**src/rtl/control_refresco_datos_pkg.sv**
```systemverilog
`default_nettype none
// ============================================================================
//  Module      : vga_rtc_pkg
//  Description : Shared constants, byte map and state encoding for the
//                RTC-to-display refresh controller.
//  Revision    : 1.0  initial release
// ============================================================================
package vga_rtc_pkg;

    localparam int N_REG    = 11;
    localparam int ADDR_W   = 4;
    localparam int V_ACTIVE = 480;
    localparam int TIMEOUT  = 15;

    // Byte positions inside the display bank
    localparam int SEG    = 0;
    localparam int MIN    = 1;
    localparam int HORA   = 2;
    localparam int FECHA  = 3;
    localparam int MES    = 4;
    localparam int ANO    = 5;
    localparam int DIASEM = 6;
    localparam int NUMSEM = 7;
    localparam int SEGT   = 8;
    localparam int MINT   = 9;
    localparam int HORAT  = 10;

    typedef logic [2:0] state_t;

    localparam state_t ST_IDLE   = 3'd0;
    localparam state_t ST_REQ    = 3'd1;
    localparam state_t ST_NEXT   = 3'd2;
    localparam state_t ST_COMMIT = 3'd3;
    localparam state_t ST_ABORT  = 3'd4;

    function automatic logic bcd_invalid(input logic [7:0] b);
        return (b[7:4] > 4'd9) || (b[3:0] > 4'd9);
    endfunction

endpackage
`default_nettype wire

```
**src/rtl/control_refresco_datos_if.sv**
```systemverilog
`default_nettype none
// ============================================================================
//  Module      : control_refresco_datos_if
//  Description : RTC read port between the refresh controller and the RTC
//                bus controller, including the write-path busy flag.
//  Revision    : 1.0  initial release
// ============================================================================
interface control_refresco_datos_if #(
    parameter int ADDR_W = vga_rtc_pkg::ADDR_W
) ();

    logic              rd_req;
    logic [ADDR_W-1:0] rd_addr;
    logic              rd_ack;
    logic [7:0]        rd_data;
    logic              bus_busy;

    modport master (
        output rd_req,
        output rd_addr,
        input  rd_ack,
        input  rd_data,
        input  bus_busy
    );

    modport slave (
        input  rd_req,
        input  rd_addr,
        output rd_ack,
        output rd_data,
        output bus_busy
    );

endinterface
`default_nettype wire

```
**src/rtl/control_refresco_datos_detector_vblank.sv**
```systemverilog
`default_nettype none
// ============================================================================
//  Module      : detector_vblank
//  Description : Detects the first row of vertical blanking against a
//                registered copy of pixely and reports the blanking window.
//  Revision    : 1.0  initial release
// ============================================================================
module detector_vblank #(
    parameter int V_ACTIVE = vga_rtc_pkg::V_ACTIVE
) (
    input  wire logic       clk,
    input  wire logic       rst,
    input  wire logic [9:0] i_pixely,
    output logic            o_vb_start,
    output logic            o_window
);

    localparam logic [9:0] C_V_ACTIVE = 10'(V_ACTIVE);

    logic [9:0] r_pixely_prev;

    always_ff @(posedge clk) begin
        if (rst) begin
            r_pixely_prev <= '0;
        end else begin
            r_pixely_prev <= i_pixely;
        end
    end

    assign o_window   = (i_pixely >= C_V_ACTIVE);
    assign o_vb_start = (r_pixely_prev < C_V_ACTIVE) && o_window;

endmodule
`default_nettype wire

```
**src/rtl/control_refresco_datos.sv**
```systemverilog
`default_nettype none
// ============================================================================
//  Module      : control_refresco_datos
//  Description : Captures the RTC time/timer bytes into a shadow bank during
//                vertical blanking and commits them atomically to the display.
//  Revision    : 1.0  initial release
// ============================================================================
module control_refresco_datos #(
    parameter int N_REG    = vga_rtc_pkg::N_REG,
    parameter int ADDR_W   = vga_rtc_pkg::ADDR_W,
    parameter int V_ACTIVE = vga_rtc_pkg::V_ACTIVE,
    parameter int TIMEOUT  = vga_rtc_pkg::TIMEOUT
) (
    input  wire logic                  clk,
    input  wire logic                  reset,
    input  wire logic [9:0]            pixely,
    input  wire logic                  forzar,
    control_refresco_datos_if.master   rd_bus,
    output logic [8*N_REG-1:0]         datos_o,
    output logic                       commit,
    output logic                       bcd_err,
    output logic                       timeout_err,
    output logic                       busy
);

    import vga_rtc_pkg::*;

    localparam int                C_CNT_W   = $clog2(TIMEOUT + 1);
    localparam logic [C_CNT_W-1:0] C_TO_CNT = C_CNT_W'(TIMEOUT);
    localparam logic [ADDR_W-1:0] C_LAST    = ADDR_W'(N_REG - 1);

    state_t               r_state;
    logic [ADDR_W-1:0]    r_idx;
    logic [C_CNT_W-1:0]   r_wait;
    logic                 r_forced;
    logic                 r_bcd_flag;
    logic [8*N_REG-1:0]   r_shadow;
    logic [8*N_REG-1:0]   r_datos;
    logic                 r_commit;
    logic                 r_bcd_err;
    logic                 r_timeout_err;

    logic                 w_vb_start;
    logic                 w_window;
    logic                 w_req;
    logic                 w_hit;
    logic [C_CNT_W-1:0]   w_wait_next;
    logic                 w_timeout;

    detector_vblank #(
        .V_ACTIVE (V_ACTIVE)
    ) u_detector_vblank (
        .clk        (clk),
        .rst        (reset),
        .i_pixely   (pixely),
        .o_vb_start (w_vb_start),
        .o_window   (w_window)
    );

    // The request drops in the same cycle the write path claims the bus.
    assign w_req       = (r_state == ST_REQ) && !rd_bus.bus_busy;
    assign w_hit       = w_req && rd_bus.rd_ack;
    assign w_wait_next = (w_req && (r_wait != C_TO_CNT)) ? r_wait + 1'b1 : r_wait;
    assign w_timeout   = w_req && (w_wait_next == C_TO_CNT);

    always_ff @(posedge clk) begin
        if (reset) begin
            r_state       <= ST_IDLE;
            r_idx         <= '0;
            r_wait        <= '0;
            r_forced      <= 1'b0;
            r_bcd_flag    <= 1'b0;
            r_shadow      <= '0;
            r_datos       <= '0;
            r_commit      <= 1'b0;
            r_bcd_err     <= 1'b0;
            r_timeout_err <= 1'b0;
        end else begin
            r_commit <= 1'b0;
            case (r_state)
                ST_IDLE: begin
                    if (w_vb_start || forzar) begin
                        r_state    <= ST_REQ;
                        r_idx      <= '0;
                        r_wait     <= '0;
                        r_forced   <= forzar;
                        r_bcd_flag <= 1'b0;
                    end
                end
                ST_REQ: begin
                    // An accepted ack wins over a closing window or timeout.
                    if (w_hit) begin
                        for (int k = 0; k < N_REG; k++) begin
                            if (r_idx == ADDR_W'(k)) begin
                                r_shadow[8*k +: 8] <= rd_bus.rd_data;
                            end
                        end
                        if (bcd_invalid(rd_bus.rd_data)) begin
                            r_bcd_flag <= 1'b1;
                        end
                        r_state <= ST_NEXT;
                    end else if (w_timeout) begin
                        r_timeout_err <= 1'b1;
                        r_state       <= ST_ABORT;
                    end else if (!r_forced && !w_window) begin
                        r_state <= ST_ABORT;
                    end else begin
                        r_wait <= w_wait_next;
                    end
                end
                ST_NEXT: begin
                    r_wait <= '0;
                    if (r_idx == C_LAST) begin
                        r_datos       <= r_shadow;
                        r_commit      <= 1'b1;
                        r_bcd_err     <= r_bcd_flag;
                        r_timeout_err <= 1'b0;
                        r_state       <= ST_COMMIT;
                    end else begin
                        r_idx   <= r_idx + 1'b1;
                        r_state <= ST_REQ;
                    end
                end
                ST_COMMIT: begin
                    r_state <= ST_IDLE;
                end
                ST_ABORT: begin
                    r_state <= ST_IDLE;
                end
                default: begin
                    r_state <= ST_IDLE;
                end
            endcase
        end
    end

    assign rd_bus.rd_req  = w_req;
    assign rd_bus.rd_addr = r_idx;
    assign datos_o        = r_datos;
    assign commit         = r_commit;
    assign bcd_err        = r_bcd_err;
    assign timeout_err    = r_timeout_err;
    assign busy           = (r_state != ST_IDLE);

endmodule
`default_nettype wire

```
**src/flat_wrapper.sv**
```systemverilog
// flat-port wrapper written by rule: the top's interface ports become plain ports
module control_refresco_datos_flat import vga_rtc_pkg::*;
#(
    parameter int N_REG    = vga_rtc_pkg::N_REG,
    parameter int ADDR_W   = vga_rtc_pkg::ADDR_W,
    parameter int V_ACTIVE = vga_rtc_pkg::V_ACTIVE,
    parameter int TIMEOUT  = vga_rtc_pkg::TIMEOUT
)
  (clk, reset, pixely, forzar, datos_o, commit, bcd_err, timeout_err, busy, rd_bus_rd_req, rd_bus_rd_addr, rd_bus_rd_ack, rd_bus_rd_data, rd_bus_bus_busy);
  control_refresco_datos_if #(.ADDR_W(ADDR_W)) rd_bus_i ();
  input  wire logic clk;
  input  wire logic reset;
  input  wire logic [9:0] pixely;
  input  wire logic forzar;
  output logic [8*N_REG-1:0] datos_o;
  output logic commit;
  output logic bcd_err;
  output logic timeout_err;
  output logic busy;
  output wire logic [$bits(rd_bus_i.rd_req)-1:0] rd_bus_rd_req;
  output wire logic [$bits(rd_bus_i.rd_addr)-1:0] rd_bus_rd_addr;
  input wire logic [$bits(rd_bus_i.rd_ack)-1:0] rd_bus_rd_ack;
  input wire logic [$bits(rd_bus_i.rd_data)-1:0] rd_bus_rd_data;
  input wire logic [$bits(rd_bus_i.bus_busy)-1:0] rd_bus_bus_busy;
  assign rd_bus_rd_req = rd_bus_i.rd_req;
  assign rd_bus_rd_addr = rd_bus_i.rd_addr;
  assign rd_bus_i.rd_ack = rd_bus_rd_ack;
  assign rd_bus_i.rd_data = rd_bus_rd_data;
  assign rd_bus_i.bus_busy = rd_bus_bus_busy;
  control_refresco_datos #(.N_REG(N_REG), .ADDR_W(ADDR_W), .V_ACTIVE(V_ACTIVE), .TIMEOUT(TIMEOUT)) u_core (.clk(clk), .reset(reset), .pixely(pixely), .forzar(forzar), .rd_bus(rd_bus_i), .datos_o(datos_o), .commit(commit), .bcd_err(bcd_err), .timeout_err(timeout_err), .busy(busy));
endmodule
```
**config.mk**
```make
export PLATFORM = asap7
export DESIGN_NAME = control_refresco_datos_flat
export DESIGN_NICKNAME = d
export VERILOG_FILES = /design/src/rtl/control_refresco_datos_pkg.sv /design/src/rtl/control_refresco_datos_if.sv /design/src/rtl/control_refresco_datos_detector_vblank.sv /design/src/rtl/control_refresco_datos.sv /design/src/flat_wrapper.sv
export SDC_FILE = /design/constraint.sdc
export NUM_CORES = 1
export LEC_CHECK = 0
export BUFFER_PORTS_ARGS = -buffer_cell BUFx2_ASAP7_75t_R
export CAP_MARGIN = 20
export CORE_MARGIN = 1
export CORE_UTILIZATION = 60
export CORNER = WC
export DETAILED_ROUTE_END_ITERATION = 7
export GPL_ROUTABILITY_DRIVEN = 0
export PLACE_DENSITY = 0.94
export SYNTH_ARGS = -nofsm -noshare
export SYNTH_HDL_FRONTEND = slang
export SYNTH_HIERARCHICAL = 1
export SYNTH_MINIMUM_KEEP_SIZE = 0
export SYNTH_SLANG_ARGS = --single-unit
export TNS_END_PERCENT = 5
```
**constraint.sdc**
```tcl
# times in ps, capacitances in fF
create_clock -name clk -period 950 [get_ports clk]
set_input_delay 47.5 -clock clk [delete_from_list [all_inputs] [get_ports clk]]
set_output_delay 47.5 -clock clk [all_outputs]
set_load 10 [all_outputs]
```
# == Yosys cells after proc, flatten, opt, wreduce, memory -nomap -nowiden ==
# Cells that the tools add are included.
# W data, S select, Z words.
# totals
reg_bits,202
latchBits,0
ram_bits,0
rom_bits,0
in_bits,23
out_inout_bits,97
elab_cells,112
mem_count,0
# op_classes
add_sub_neg,2
n_mul,0
n_div,0
n_lt_le_gt_ge,4
n_eq_ne,24
n_shift,0
n_mux,23
bitwise,1
n_reduce_logical,37
# op_table
operator,count
$reduce_and A3 Y1,12
$mux W4,6
$eq A4 B3 Y1 const B,4
$eq A4 B4 Y1 const B,4
$mux W3,4
$pmux W4 S3,1
$ge A10 B9 Y1 const B,1
$lt A10 B9 Y1 const B,1
$ne A2 B2 Y1 const B,5
$pmux W3 S3,1
$add A4 B1 Y4 const B,2
$eq A4 B2 Y1 const B,2
$gt A4 B4 Y1 const B,2
$ne A2 B1 Y1 const B,4
$pmux W4 S2,1
$reduce_and A4 Y1,2
$mux W1,7
$logic_and A1 B1 Y1,6
$reduce_and A2 Y1,3
$reduce_bool A2 Y1,3
$reduce_bool A3 Y1,2
$reduce_and A5 Y1,1
$eq A4 B1 Y1 const B,1
$logic_not A4 Y1,1
other kinds (11),15

# == Depth between registers and ports, before layout ==
# Gate-level depths: netlist (run 1).
# depth
word_depth,9
depth_mapped,9
mapped_depth_nobuf,7

# == Modules after synthesis ==
# The synthesis (run 1) kept the hierarchy.
# modules_own_cells
mod,instances,cells_per_inst,area_per_inst_um2,seq_area_each_um2
control_refresco_datos,1,987,127.371,55.987
detector_vblank,1,16,2.493,1.458

# == Worst setup path after synthesis (run 1) ==
# No wires, ideal clock.
# synth_timing
path_kind,register to register
from,"reg u_core.r_idx[3], in the netlist u_core/rd_bus.rd_addr[3]"
to,reg u_core.r_shadow[37]
setup_time_ps,26.8
t_arrival_ps,466.8
required_time_ps,923.2
slack_ps,456.4
path_stages_with_launch,10
n_path_buf,4
synth_period_minus_slack_ps,493.6
cell_sequence,DFFHQNx1 > INVx2 > OR5x1 > BUFx6f > OR4x1 > BUFx6f > BUFx12f > NAND2x1 > OA211x2 > BUFx6f
# synth_between
elab_chain_cells,2
# synth_rtl
item,line,text
start: declaration,control_refresco_datos.sv:33,logic [ADDR_W-1:0] r_idx;
start signal: assignment,control_refresco_datos.sv:120,r_idx <= r_idx + 1'b1;
$eq A4 B3 Y1,control_refresco_datos.sv:94,if (r_idx == ADDR_W'(k)) begin
$reduce_and A3 Y1 (no line),-,
end signal: indexed assignment,control_refresco_datos.sv:95,r_shadow[8*k +: 8] <= rd_bus.rd_data;
end: declaration,control_refresco_datos.sv:37,logic [8*N_REG-1:0] r_shadow;
# No other way between the ends.
# A chain may end at the register's enable or synchronous reset.

# == Worst setup path in the final report (run 1) ==
# layout_timing
from,reg u_core.r_state[0]
to,"reg u_core.r_datos[58], in the netlist u_core/datos_o[58]"
# layout_between
elab_chain_cells,2
# layout_rtl
item,line,text
start: declaration,control_refresco_datos.sv:32,state_t r_state;
start signal: assignment,control_refresco_datos.sv:68,r_state <= ST_IDLE;
start signal: assignment,control_refresco_datos.sv:83,r_state <= ST_REQ;
start signal: assignment,control_refresco_datos.sv:101,r_state <= ST_NEXT;
$eq A3 B2 Y1,control_refresco_datos.sv:80,case (r_state)
$reduce_and A2 Y1 (no line),-,
end signal: assignment,control_refresco_datos.sv:114,r_datos <= r_shadow;
end: declaration,control_refresco_datos.sv:38,logic [8*N_REG-1:0] r_datos;
# No other way between the ends.

==> impl_metrics.tcl, run 1 <==
set metrics [dict create \
    wl_per_cell_um 2.03 \
    register_area_um2 57.4 \
    p_per_area_mw_per_mm2 2890 \
    place_inst 984 \
    timing.fmax_ghz 1.83 \
    power.combinational.fraction_pct 5.1 \
    drive_above_1_share_pct 39.5 \
    finalHoldViolations 0 \
    peakVddDrop_mv 1.24 \
    clockPowerShare_pct 41.5 \
    post-route-period-util_pct 57.5 \
    power.switching_fraction_pct 22.4 \
    finalSetupViolCount 0 \
    syn_nets 1026 \
    inserted_clock_buffers 17 \
    die_area_um2 279 \
    die-height_um 16.7 \
    worstSetupEndpointType "flip-flop" \
    crit_path_largest_cell_delay_ps 108 \
    crit_path_max_fanout 59 \
    post-route-drc-count 0 \
    cap_viol_max_count 0 \
    wire_length_of_the_first_global_routing_pass_um 3290 \
    detail_route.vias_per_cell 7.21 \
    synth_warnings 34 \
    grt_remaining_overflow 0 \
    synth_cell_type_count 36 \
    start_kind "flip-flop" \
    synthArstFlopShare_pct 0 \
    fin_skew_ps 10.5 \
    wl_m2_um 828 \
    cts.repair_timing.setup_buffer_count 0 \
    cp.arrival_ps 659 \
    drt-total-wl_um 2090 \
    final_common_cell "DFFHQNx1_ASAP7_75t_R" \
    area_growth_pct -1.73 \
    dr.max_layer_used "M5" \
    m3_length_um 983 \
    result_of_the_run "complete, no violations" \
    synth.yosys.seq_area_share_pct 44.2 \
    critical_path.cell_chain "NAND2x1, NOR2x1, AND5x1, BUFx6f, BUFx24, NAND2x1, OA211x2" \
    max_slew.worst_pin.slew_ps 256 \
    multi_input_comb_area_um2 46.1 \
    global_route.usage.total_pct 8.97 \
    critical-path-top-cell-by-count "NAND2x1_ASAP7_75t_R" \
    yosys_register_bits 197 \
    crit_path_top_delay_cell "DFFHQNx1_ASAP7_75t_R" \
    required_ps 1063 \
    drt_first_pass_iters 4 \
    first_iter_violations 255 \
    maximum_root_to_sink_buffer_count 2 \
    final_antenna_net_count 0 \
    floorplan.initialDensity_pct 60.9 \
    category_of_the_critical_setup_timing_path "reg2reg" \
    cts_root_buffer "BUFx4_ASAP7_75t_R" \
    dr_wl_m4_um 235 \
    dr_total_vias 7449 \
    largest_net_degree_at_the_start_of_global_routing 102 \
    sw_pwr_mw 0.0829 \
    die_w_um 16.7 \
    detailed_place_hpwl_um 1280 \
    power_leakage_nw 1770 \
    antenna_cells 0 \
    tritoncts "done" \
    synthesis.instances 1003 \
    setup-tns-final_ps 0 \
    most_used_flip_flop_cell_after_synthesis "DFFHQNx1_ASAP7_75t_R" \
    fill_cells 969 \
    cts.reportedPaths.clkPinSlew_ps 29 \
    rsz0062_at_grt "no" \
    min_path_type "in2reg" \
    io_buffer_count 114 \
    floorplan.rows 54 \
    commonest_non_fill_non_tap_cells_in_the_layout "DFFHQNx1_ASAP7_75t_R (197), NAND2x1_ASAP7_75t_R (178), OA211x2_ASAP7_75t_R (171)" \
    number_of_standard_cells_in_the_final_layout_excluding_fillers 1033 \
    core_um2 213 \
    num-nets-final 935 \
    numClockSinks 197 \
    finalCriticalPeriod_ps 546 \
    number_of_pins_exceeding_their_max_slew_limit_in_the_final_report 0 \
    grt_pass1_vias 6683 \
    synth_area_um2 130 \
    cell_internal_pwr_mw 0.285 \
    share_seq_of_total_power_pct 53.3 \
    postSynthAreaPerCell_um2 0.129 \
    htree_num_levels 4 \
    pin_count 120 \
    timing.max_slew.rel_slack_pct 19.9 \
    worst_skew_late_latency_ps 125 \
]
[area by class of cell]
cell class,instances,share of cell area [%]
inverter,109,3.80
tap,108,2.47
sequential,197,45.0
clock inverter,6,0.788
timing repair buffer,134,8.07
clock buffer,26,3.77
multi-input combinational,453,36.1
[state kept, by name (all words and copies together), names as in the netlist, 3 cells and up]
| name | count |
|---|---|
| u_core/r_shadow | 88 |
| u_core/rd_bus.rd_addr | 4 |
| u_core/u_detector_vblank/r_pixely_prev | 5 |
| u_core/datos_o | 88 |
| u_core/r_wait | 4 |
| u_core/r_state | 3 |
[cells in the mapped netlist (all sizes together), types with 4 or more instances]
cell type / instances / area share (%)
BUF: 244 / 17
DFFHQN: 197 / 44
NAND2: 179 / 12
OA211: 171 / 15
INV: 109 / 3.7
OR3: 19 / 1.3
AO21: 13 / 0.88
NOR2: 12 / 0.81
OR4: 10 / 0.80
AND2: 9 / 0.61
AND3: 8 / 0.54
OR2: 6 / 0.47
AOI21: 5 / 0.45
OA21: 4 / 0.31
[final timing paths]
kind / from / end / slack (ps) / cells past startpoint
min: rd_bus_rd_data[0] / u_core/r_shadow[80] / 5 / 2
max reg2reg: u_core/r_state[0] / u_core/datos_o[58] / 404 / 7
min reg2reg: u_core/r_shadow[25] / u_core/r_shadow[25] / 98 / 2
max: u_core/r_state[0] / u_core/datos_o[58] / 404 / 7
[power by group through the flow]
stage	sequential [mW]	clock (mW)	combinational, mW
detailed placement	0.204	0	0.0178
CTS	0.197	0.154	0.0186
global route	0.197	0.160	0.0198
global placement	0.204	0	0.0176
finish	0.197	0.153	0.0190
floorplan	0.204	0	0.0168
[logic make-up after synthesis]
| kind of cell | share of synthesized area (%) |
|---|---|
| buf+inv | 20.3 |
| simple gates | 17.5 |
| compound gates | 17.8 |
| flops | 44.2 |
| xor+xnor | 0.123 |
[worst max-delay path, delay by kind of cell, from the launching register on]
kind                   cells  cell delay, ps
AOI/OAI and AO/OA          1              57
buffers and inverters      2             134
DFF                        1             108
and+or+nand+nor            4             181
[repair_timing]
item,4_1_cts,5_1_grt
hold buffers,14,2
gates resized for setup,0,0
hold endpoints to repair,9,4
[metrics by stage]
| step | instance area, µm² | power (mW) | worst slack (ps) | utilization [%] | hold slack, ps |
|---|---|---|---|---|---|
| finish | 128 | 0.369 | 404 | 59.8 | 4.76 |
| CTS | 127 | 0.369 | 428 | 59.5 | 0.444 |
| global route | 128 | 0.377 | 395 | 59.8 | 2.75 |
| global placement | 120 | 0.221 | 446 | 56.3 | 84.8 |
| floorplan | 130 | 0.221 | 456 | - | 57.1 |
| detailed placement | 120 | 0.222 | 434 | 56.3 | 85.3 |
[routing by layer]
metal / GRT usage [%] / vias to the layer above
M7: 0 / -
M6: 0 / 0
M5: 2.00 / 0
M4: 3.70 / 65
M3: 17.5 / 478
M2: 20.7 / 3978
M1: - / 2928
(Power assumes the default switching activity.)
==> inputs of run 2 (changes only) <==
--- a/config.mk
+++ b/config.mk
@@ -8,11 +8,11 @@
 export BUFFER_PORTS_ARGS = -buffer_cell BUFx2_ASAP7_75t_R
 export CAP_MARGIN = 20
 export CORE_MARGIN = 1
-export CORE_UTILIZATION = 60
+export CORE_UTILIZATION = 53
 export CORNER = WC
 export DETAILED_ROUTE_END_ITERATION = 7
 export GPL_ROUTABILITY_DRIVEN = 0
-export PLACE_DENSITY = 0.94
+export PLACE_DENSITY = 0.89
 export SYNTH_ARGS = -nofsm -noshare
 export SYNTH_HDL_FRONTEND = slang
 export SYNTH_HIERARCHICAL = 1
==> constraint.sdc (replaced) <==
# times in ps, capacitances in fF
create_clock -name clk -period 475 [get_ports clk]
set_input_delay 23.75 -clock clk [delete_from_list [all_inputs] [get_ports clk]]
set_output_delay 23.75 -clock clk [all_outputs]
set_load 10 [all_outputs]
==> impl_metrics.tcl, run 2 (synthesized netlist as in run 1, its figures left out) <==
set metrics [dict create \
    result_of_the_run "complete, no violations" \
    grt_remaining_overflow 0 \
    place_inst 1017 \
    die_w_um 17.7 \
    setup-tns-final_ps 0 \
    finalSetupViolCount 0 \
    rsz0062_at_grt "no" \
    numClockSinks 197 \
    fill_cells 1093 \
    final_common_cell "DFFHQNx1_ASAP7_75t_R" \
    launch_point_of_the_worst_path "u_core/r_state[2]" \
    cap_viol_max_count 0 \
    peakVddDrop_mv 3.41 \
    number_of_standard_cells_in_the_final_layout_excluding_fillers 1078 \
    first_iter_violations 230 \
    die_area_um2 312 \
    max_slew.worst_pin.slew_ps 171 \
    cts.reportedPaths.clkPinSlew_ps 27 \
    io_buffer_count 114 \
    crit_path_max_fanout 16 \
    pin_count 120 \
    min_path_type "in2reg" \
    finalCriticalPeriod_ps 452 \
    detail_route.vias_per_cell 6.91 \
    wl_per_cell_um 2.00 \
    floorplan.initialDensity_pct 54.1 \
    grt_pass1_vias 7040 \
    ctsResizeCount 0 \
    cp.arrival_ps 553 \
    worstSetupEndpointType "flip-flop" \
    timing.reg2reg.worst_path_depth 6 \
    layout_setup_ws_ps 22.8 \
    holdPathStages 5 \
    drt_first_pass_iters 4 \
    detailed_place_hpwl_um 1370 \
    largest_net_degree_at_the_start_of_global_routing 62 \
    number_of_pins_exceeding_their_max_slew_limit_in_the_final_report 0 \
    core_um2 240 \
    worstReg2RegStart "u_core/r_state[2]" \
    power_leakage_nw 1860 \
    dr_total_vias 7453 \
    htree_num_levels 4 \
    p_per_area_mw_per_mm2 5860 \
    inserted_clock_buffers 17 \
    wl_m2_um 860 \
    floorplan.rows 57 \
    die-height_um 17.7 \
    hold_buffers 30 \
    m3_length_um 1040 \
    timing.max_slew.rel_slack_pct 46.6 \
    timing.fmax_ghz 2.21 \
    final_antenna_net_count 0 \
    post-route-period-util_pct 95.2 \
    dr_wl_m4_um 198 \
    area_growth_pct 1.55 \
    hold_path.startpoint "pixely[8]" \
    cts_root_buffer "BUFx4_ASAP7_75t_R" \
    post-route-drc-count 0 \
    wire_length_of_the_first_global_routing_pass_um 3400 \
    global_route.usage.total_pct 8.49 \
    tritoncts "done" \
    category_of_the_critical_setup_timing_path "reg2reg" \
    cts.repair_timing.setup_buffer_count 0 \
    total_power_mw 0.773 \
    num-nets-final 975 \
    commonest_non_fill_non_tap_cells_in_the_layout "DFFHQNx1_ASAP7_75t_R (197), NAND2x1_ASAP7_75t_R (178), OA211x2_ASAP7_75t_R (171)" \
    worst_skew_late_latency_ps 125 \
    antenna_cells 0 \
    fin_skew_ps 9.74 \
    start_kind "flip-flop" \
    drive_above_1_share_pct 41.9 \
    maximum_root_to_sink_buffer_count 2 \
    finalHoldViolations 0 \
    drt-total-wl_um 2160 \
    dpl_worst_slack_ps 31.9 \
    required_ps 576 \
]
[run 2: through the flow]
step	utilization [%]	instance area (µm²)	hold slack (ps)
after floorplan	-	130	33.4
after global placement	51.2	123	61.1
after detailed placement	51.2	123	61.3
after CTS	54.9	132	1.23
after global routing	54.9	132	3.20
final	54.9	132	9.09
[run 2: final timing paths]
path                            slack (ps)                                   endpoint
worst max-delay path                    23                        u_core/r_shadow[50]
worst min-delay path                     9  u_core/u_detector_vblank/r_pixely_prev[8]
worst max register to register          23                        u_core/r_shadow[50]
worst min register to register          99                        u_core/r_shadow[26]
[run 2: final cells by class]
cell class | instances | area [µm²] | area share [%]
Sequential cell | 197 | 57.4 | 43.6
Multi-Input combinational cell | 453 | 46.1 | 34.9
Timing Repair Buffer | 174 | 13.5 | 10.2
Clock buffer | 23 | 5.31 | 4.02
Inverter | 109 | 4.87 | 3.69
Tap cell | 114 | 3.32 | 2.52
Clock inverter | 8 | 1.40 | 1.06
[run 2: routing by layer]
metal | vias to the layer above | part of all wire (%) | global-route usage, %
M7 | - | 0 | 0
M3 | 400 | 48 | 16.7
M4 | 72 | 9.2 | 3.17
M5 | 0 | 3.0 | 2.46
M1 | 3007 | - | -
M2 | 3974 | 40 | 19.3
M6 | 0 | 0 | 0
[run 2: critical path, cell delays in order (launching register included)]
cell	delay (ps)
DFFHQNx1_ASAP7_75t_R	102
NAND2x2_ASAP7_75t_R	26
OR5x1_ASAP7_75t_R	117
OR4x1_ASAP7_75t_R	74
BUFx6f_ASAP7_75t_R	41
NAND2x1_ASAP7_75t_R	21
OA211x2_ASAP7_75t_R	42
[run 2: power breakdown]
group          internal, mW  leakage, nW  switching (mW)
clock network         0.195          126           0.145
logic                0.0143         1240          0.0244
registers             0.390          496         0.00241
